--- src/rtl/io_led_switch_ctrl.sv ---
// Memory-mapped LED output register and debounced switch input register.
// Define SW_DEBOUNCE_EN to compile in the DB_CYCLES stability filter on the switches.
module io_led_switch_ctrl #(
    parameter logic [31:0] LED_ADDR  = 32'hFFFF_FC60,
    parameter logic [31:0] SW_ADDR   = 32'hFFFF_FC70,
    parameter logic [19:0] DB_CYCLES = 20'd1000000
) (
    input  logic        clock,
    input  logic        reset,
    input  logic        led_ctrl,
    input  logic        switch_ctrl,
    input  logic [31:0] addr,
    input  logic [31:0] write_data,
    input  logic [15:0] switch_in,
    output logic [15:0] io_read_data,
    output logic [15:0] led,
    output logic        sw_changed
);

    logic [15:0] s1;
    logic [15:0] s2;
    logic [15:0] sw_stable;
    logic [15:0] sw_stable_d;
    logic        sw_changed_d;

    logic [15:0] unused_write_data;
    assign unused_write_data = write_data[31:16];

    always_ff @(posedge clock or posedge reset) begin
        if (reset) begin
            led <= 16'h0000;
        end else if (led_ctrl && (addr == LED_ADDR)) begin
            led <= write_data[15:0];
        end
    end

    // Raw switches are asynchronous to clock; two flops before any use.
    always_ff @(posedge clock or posedge reset) begin
        if (reset) begin
            s1 <= 16'h0000;
            s2 <= 16'h0000;
        end else begin
            s1 <= switch_in;
            s2 <= s1;
        end
    end

`ifdef SW_DEBOUNCE_EN
    logic [19:0] db_cnt;
    logic [19:0] db_cnt_d;

    // Count consecutive edges on which s2 differs from sw_stable as a whole vector;
    // only a return to sw_stable restarts the window.
    always_comb begin
        sw_stable_d  = sw_stable;
        db_cnt_d     = db_cnt;
        sw_changed_d = 1'b0;
        if (s2 == sw_stable) begin
            db_cnt_d = 20'd0;
        end else if (db_cnt == (DB_CYCLES - 20'd1)) begin
            sw_stable_d  = s2;
            db_cnt_d     = 20'd0;
            sw_changed_d = 1'b1;
        end else begin
            db_cnt_d = db_cnt + 20'd1;
        end
    end

    always_ff @(posedge clock or posedge reset) begin
        if (reset) begin
            db_cnt <= 20'd0;
        end else begin
            db_cnt <= db_cnt_d;
        end
    end
`else
    logic [19:0] unused_db_cycles;
    assign unused_db_cycles = DB_CYCLES;

    always_comb begin
        sw_stable_d  = s2;
        sw_changed_d = (s2 != sw_stable);
    end
`endif

    always_ff @(posedge clock or posedge reset) begin
        if (reset) begin
            sw_stable  <= 16'h0000;
            sw_changed <= 1'b0;
        end else begin
            sw_stable  <= sw_stable_d;
            sw_changed <= sw_changed_d;
        end
    end

    assign io_read_data = (switch_ctrl && (addr == SW_ADDR)) ? sw_stable : 16'h0000;

endmodule

--- config.mk ---
export PLATFORM = asap7
export DESIGN_NAME = io_led_switch_ctrl
export DESIGN_NICKNAME = d
export VERILOG_FILES = /design/src/rtl/io_led_switch_ctrl.sv
export SDC_FILE = /design/constraint.sdc
export NUM_CORES = 1
export LEC_CHECK = 0
export CAP_MARGIN = 5
export CORE_MARGIN = 1
export CORE_UTILIZATION = 55
export CORNER = TC
export CTS_CLUSTER_DIAMETER = 10
export CTS_CLUSTER_SIZE = 25
export DETAILED_ROUTE_END_ITERATION = 12
export DONT_BUFFER_PORTS = 1
export PLACE_DENSITY = 0.8
export SLEW_MARGIN = 25
export SYNTH_ARGS = -nofsm -noshare
export SYNTH_HDL_FRONTEND = slang
export SYNTH_SLANG_ARGS = --single-unit
--- constraint.sdc ---
# times in ps, capacitances in fF
create_clock -name clock -period 660 [get_ports clock]
set_input_delay 99 -clock clock [delete_from_list [all_inputs] [get_ports clock]]
set_output_delay 99 -clock clock [all_outputs]
set_load 0.5 [all_outputs]
==> impl_metrics.env, run 1 <==
export IMPL_outcome="finished, final reports clean"
export IMPL_r2r_end="sw_changed"
export IMPL_slowest_delay_ps=98
export IMPL_power_density_nw_per_um2=4040
export IMPL_clock_power_share_pct=41.1
export IMPL_final_cell_mix="DFFASRHQNx1 (65), TIEHIx1 (65), INVx1 (55)"
export IMPL_worst_path_max_delay_cell="OR4x1"
export IMPL_path_class="input port to primary output"
export IMPL_grt_overflow_total=0
export IMPL_vias_per_cell=5.93
export IMPL_worst_setup_path_start_kind="input port"
export IMPL_std_cell_rows=30
export IMPL_grt_setup_unrepaired="no"
export IMPL_cts_setup_buffers=0
export IMPL_seqPwrFrac_pct=52.1
export IMPL_cts_sinks=65
export IMPL_port_buffers=0
export IMPL_syn_avg_cell_area_um2=0.178
export IMPL_arrival_ps=403
export IMPL_gp_congestion=0.578
export IMPL_slew_headroom_pct=40.1
export IMPL_finalClockSkew_ps=6.86
export IMPL_p_comb_share_pct=6.7
export IMPL_ff2ff_path_depth=4
export IMPL_drtPass1Iterations=3
export IMPL_num_antenna_cells=0
export IMPL_path_cells="NAND2x1, OR5x1, OR3x1, OR4x1, BUFx3, NOR2x1"
export IMPL_cts_tree="built"
export IMPL_busiest_layer="M2"
export IMPL_ios=117
export IMPL_drt_iter0_drc=39
export IMPL_ant_nets=0
export IMPL_rr_startpoint="sw_stable[12]"
export IMPL_use_m3_pct=12.7
export IMPL_report_final_slew_viol_count=0
export IMPL_final_cells=346
export IMPL_start_util_pct=56.8
export IMPL_clockBufferDepth=2
export IMPL_routed_wirelength_um=592
export IMPL_ys_warn_count=1
export IMPL_crit_fanout=18
export IMPL_p_sw_uw=56.7
export IMPL_syn_to_final_growth_pct=14.5
export IMPL_crit_path_end="io_read_data[5]"
export IMPL_grt_pass1_vias=2069
export IMPL_finalHoldViolCount=0
export IMPL_clock_fmax_mhz=1990
export IMPL_fin_crit_ps=502
export IMPL_critical_path_required_ps=561
export IMPL_maxCapViolations=0
export IMPL_setup_viol_count_final=0
export IMPL_grt_use_m4_pct=4.30
export IMPL_grtUsagem2_pct=13.1
export IMPL_synthCells=212
export IMPL_nets=365
export IMPL_final_period_utilization_pct=76.0
export IMPL_dp_cells=330
export IMPL_synth_distinct_cells=17
export IMPL_htreeDepth=3
export IMPL_final_cell_area_um2=43.2
export IMPL_ctsRootBufferMaster="BUFx2"
export IMPL_synth_area_um2=37.8
export IMPL_cts_hold_buf=0
export IMPL_power_leakage_uw=0.0241
export IMPL_worst_pin_slew_ps=192
export IMPL_core_area_um2=66.5
export IMPL_finalWorstSetupSlack_ps=158
export IMPL_cp_depth=6
export IMPL_dp_hpwl_um=468
export IMPL_cts_reportedPaths_clkPinSlew_ps=39
export IMPL_worstSetupStartpoint="addr[22]"
export IMPL_hold_path_class="input port to flop"
export IMPL_cp_top_family="simple AND/OR/NAND/NOR gates"
export IMPL_end_kind="primary output"
export IMPL_die_area_um2=106
export IMPL_fin_tns_setup_ps=0
export IMPL_die_h_um=10.3
export IMPL_path_buf_inv=1
export IMPL_internal_power_uw=118
export IMPL_dp_slack_ps=156
export IMPL_cts_resized=0
export IMPL_die_w_um=10.3
export IMPL_whs_ps=8.87
export IMPL_rrSetupSlack_ps=437
export IMPL_yosysSeqAreaShare_pct=65.3
export IMPL_layout_drive_gt1_share_pct=21.0
export IMPL_drc=0
export IMPL_dpl_cell_area_um2=41.6
export IMPL_via_count=2052
export IMPL_track_usage_pct=7.16
export IMPL_ys_ff_latch=65
export IMPL_grt_pass1_wl_um=935
export IMPL_sw_frac_of_total_pct=32.5
export IMPL_post_drt_wl_per_cell_um=1.71
export IMPL_peakVddDrop_mv=1.18
export IMPL_numCtsBuffers=9
export IMPL_clk_latency_ps=65
export IMPL_grt_max_degree=66
-- kinds of logic after synthesis --
group	count (synthesis)	synth area share, %
other	1	0.116
AO/OA/AOI/OAI	16	4.32
buffers and inverters	63	8.73
AND/OR/NAND/NOR	51	14.8
XOR/XNOR	16	6.80
flip-flops	65	65.3
-- power groups by stage --
stage,Sequential [µW],Combinational [µW],Clock (µW)
after floorplan,93.9,10.9,0
after global routing,91.3,12.6,76.8
after CTS,91.1,11.7,73.0
after global placement,93.9,11.5,0
final,91.1,11.8,71.8
after detailed placement,94.0,11.7,0
-- per-layer routing --
layer | share of wire [%] | routed length, µm
M4 | 13 | 76
M3 | 44 | 260
M7 | 0 | 0
M2 | 30 | 175
M6 | 0 | 0
M5 | 14 | 80
-- synth_stat cells, drive strengths merged --
master	n	area (µm²)
DFFASRHQN	65	24.6
INV	56	2.45
OR4	22	2.25
NOR2	16	1.98
OA21	16	1.63
XOR2	16	2.57
BUF	7	0.846
NAND2	4	0.350
AND4	2	0.204
AND5	2	0.233
OR3	2	0.175
OR5	2	0.233
NOR3	1	0.160
TIEHI	1	0.0437
-- stage by stage --
stage          power, µW  utilization, %
4_1_cts              176            65.0
3_3_place_gp         105            62.5
5_1_grt              181            65.0
6_report             175            65.0
2_1_floorplan        105               -
3_5_place_dp         106            62.5
-- area by class of cell --
class                           count  area [µm²]
Tap cell                           60        1.75
Tie cell                           65        2.84
Fill cell                         366        23.2
Multi-Input combinational cell     83        9.78
Clock inverter                      6       0.802
Inverter                           56        2.48
Clock buffer                       10       0.860
Sequential cell                    65        24.6
Timing Repair Buffer                1      0.0875
-- flip-flops by register name, indices dropped and copies added (netlist names) --
| signal | count |
|---|---|
| led | 16 |
| s1 | 16 |
| s2 | 16 |
| sw_changed | 1 |
| sw_stable | 16 |
-- worst min-delay path by stage --
stage	slack, ps	to	cells after the start	start
6_report	9	s1[3]	0	switch_in[3]
5_1_grt	0.3	s1[3]	0	switch_in[3]
4_1_cts	8	s1[3]	0	switch_in[3]
3_5_place_dp	47	s2[4]	1	s1[4]
3_3_place_gp	47	s2[13]	1	s1[13]
2_1_floorplan	47	s2[0]	1	s1[0]
Power figures use the tool's default switching activity.
==> inputs of run 2 (changes only) <==
--- a/config.mk
+++ b/config.mk
@@ -5,6 +5,7 @@
 export SDC_FILE = /design/constraint.sdc
 export NUM_CORES = 1
 export LEC_CHECK = 0
+export ABC_AREA = 1
 export CAP_MARGIN = 5
 export CORE_MARGIN = 1
 export CORE_UTILIZATION = 55
@@ -13,7 +14,7 @@
 export CTS_CLUSTER_SIZE = 25
 export DETAILED_ROUTE_END_ITERATION = 12
 export DONT_BUFFER_PORTS = 1
-export PLACE_DENSITY = 0.8
+export PLACE_DENSITY = 0.83
 export SLEW_MARGIN = 25
 export SYNTH_ARGS = -nofsm -noshare
 export SYNTH_HDL_FRONTEND = slang
==> constraint.sdc (replaced) <==
# times in ps, capacitances in fF
create_clock -name clock -period 420 [get_ports clock]
set_input_delay 63 -clock clock [delete_from_list [all_inputs] [get_ports clock]]
set_output_delay 63 -clock clock [all_outputs]
set_load 0.5 [all_outputs]
==> impl_metrics.env, run 2 <==
export IMPL_die_w_um=10.9
export IMPL_cts_sinks=65
export IMPL_fin_util_pct=69.5
export IMPL_synth_area_um2=44.0
export IMPL_die_area_um2=120
export IMPL_end_kind="primary output"
export IMPL_worst_path_max_delay_cell="NAND2x2"
export IMPL_power_density_nw_per_um2=5450
export IMPL_num_antenna_cells=0
export IMPL_track_usage_pct=7.72
export IMPL_cts_tree="built"
export IMPL_worst_pin_slew_ps=199
export IMPL_gp_congestion=0.528
export IMPL_fin_tns_setup_ps=0
export IMPL_rr_startpoint="sw_stable[13]"
export IMPL_grt_pass1_vias=2628
export IMPL_p_comb_share_pct=11.8
export IMPL_cts_setup_buffers=0
export IMPL_nets=475
export IMPL_holdCritStartpoint="switch_in[14]"
export IMPL_finalWorstSetupSlack_ps=111
export IMPL_ys_warn_count=1
export IMPL_peakVddDrop_mv=1.59
export IMPL_synth_distinct_cells=20
export IMPL_sw_frac_of_total_pct=31.7
export IMPL_synthCells=270
export IMPL_worstSetupStartpoint="addr[24]"
export IMPL_numCtsBuffers=9
export IMPL_power_total_uw=292
export IMPL_synth_top_cell_area_share_pct=56.0
export IMPL_worstHoldPathCells=2
export IMPL_htreeDepth=3
export IMPL_start_util_pct=57.1
export IMPL_grt_pass1_wl_mm=1.17
export IMPL_yosysMostFrequentCell="DFFASRHQNx1"
export IMPL_crit_fanout=16
export IMPL_grtUsagem2_pct=13.8
export IMPL_report_final_slew_viol_count=0
export IMPL_synth_top_cells_by_area="DFFASRHQNx1 (56%), NAND2x1 (7.8%), NAND3x1 (6.2%)"
export IMPL_busiest_layer="M3"
export IMPL_slowest_delay_ps=65
export IMPL_ff2ff_path_depth=4
export IMPL_clk_latency_ps=63
export IMPL_p_sw_uw=92.5
export IMPL_finalHoldViolCount=0
export IMPL_std_cell_rows=32
export IMPL_cts_resized=0
export IMPL_yosysSeqAreaShare_pct=56.0
export IMPL_clock_fmax_mhz=3240
export IMPL_post_drt_wl_per_cell_um=1.53
export IMPL_path_cells="AND2x2, NAND2x1, NOR2x1, NAND2x1, NOR2x2, NAND2x2, NOR2x1"
export IMPL_drc=0
export IMPL_synth_async_reset_ratio_pct=100
export IMPL_power_leakage_uw=0.0308
export IMPL_ctsRootBufferMaster="BUFx2"
export IMPL_path_class="input port to primary output"
export IMPL_maxCapViolations=0
export IMPL_clockBufferDepth=2
export IMPL_ys_ff_latch=65
export IMPL_worst_setup_path_start_kind="input port"
export IMPL_drtPass1Iterations=3
export IMPL_arrival_ps=246
export IMPL_ios=117
export IMPL_die_h_um=10.9
export IMPL_drt_iter0_drc=91
export IMPL_grt_max_degree=46
export IMPL_synth_flop_cell="DFFASRHQNx1"
export IMPL_vias_per_cell=5.40
export IMPL_cts_hold_buf=48
export IMPL_hold_path_class="input port to flop"
export IMPL_internal_power_uw=199
export IMPL_final_period_utilization_pct=73.5
export IMPL_dp_hpwl_um=530
export IMPL_cts_reportedPaths_clkPinSlew_ps=35
export IMPL_grt_setup_unrepaired="no"
export IMPL_grt_use_m4_pct=4.45
export IMPL_finalClockSkew_ps=6.00
export IMPL_seqPwrFrac_pct=49.1
export IMPL_setup_viol_count_final=0
export IMPL_via_count=2485
export IMPL_synth_commonest_cells="DFFASRHQNx1 (65), INVx1 (55), NAND2x1 (39), NOR2x1 (27), NAND3x1 (17)"
export IMPL_clock_power_share_pct=39.1
export IMPL_final_cell_mix="DFFASRHQNx1 (65), TIEHIx1 (65), BUFx2 (57)"
export IMPL_use_m3_pct=15.8
export IMPL_slew_headroom_pct=37.9
export IMPL_syn_avg_cell_area_um2=0.163
export IMPL_port_buffers=0
export IMPL_syn_to_final_growth_pct=21.6
export IMPL_ant_nets=0
export IMPL_fin_crit_ps=309
export IMPL_whs_ps=10.4
export IMPL_critical_path_required_ps=357
export IMPL_grt_overflow_total=0
export IMPL_yosysTopAreaCell="DFFASRHQNx1"
export IMPL_routed_wirelength_um=703
export IMPL_layout_drive_gt1_share_pct=27.3
export IMPL_outcome="finished, final reports clean"
export IMPL_core_area_um2=77.0
export IMPL_dp_slack_ps=109
==> run 2: final timing paths <==
path / slack (ps) / to
hold / removal: 10 / s1[14]
hold reg to reg: 40 / s2[0]
max in group asynchronous: 293 / s2[9]
min in group asynchronous: 17 / s2[14]
setup / recovery: 111 / io_read_data[15]
setup reg to reg: 235 / sw_changed
==> run 2: cells by family after synthesis <==
| kind of cell | synth area share [%] |
|---|---|
| compound gates | 4.24 |
| xor+xnor | 5.83 |
| buf+inv | 6.96 |
| flops | 56.0 |
| other cells | 0.0994 |
| simple gates | 26.8 |
==> run 2: final cells by class <==
| type | instances | area, µm² |
|---|---|---|
| Clock buffer | 11 | 1.04 |
| Clock inverter | 5 | 0.642 |
| Fill cell | 392 | 23.5 |
| Sequential cell | 65 | 24.6 |
| Inverter | 56 | 2.48 |
| Tap cell | 64 | 1.87 |
| Timing Repair Buffer | 51 | 3.76 |
| Multi-Input combinational cell | 143 | 16.2 |
| Tie cell | 65 | 2.84 |
==> run 2: critical path: cells and delay by family <==
kind / cells / cell delay, ps
and+or+nand+nor: 7 / 175
==> run 2: power groups by stage <==
| stage | sequential (µW) | clock, µW | combinational (µW) |
|---|---|---|---|
| finish | 143 | 114 | 34.5 |
| global route | 144 | 122 | 36.5 |
| CTS | 143 | 116 | 34.1 |
| detailed placement | 148 | 0 | 25.7 |
| global placement | 148 | 0 | 25.3 |
| floorplan | 147 | 0 | 23.9 |
==> run 2: stage by stage <==
step	area [µm²]	std cells
floorplan	46.8	334
finish	53.5	460
detailed placement	48.3	396
global placement	48.3	396
global route	53.5	460
CTS	53.5	460
==> run 2: routing by layer <==
layer | wire length, µm | vias up
M3 | 355 | 150
M4 | 76 | 58
M7 | 0 | -
M2 | 219 | 1308
M5 | 51 | 0
M6 | 0 | 0
M1 | - | 969
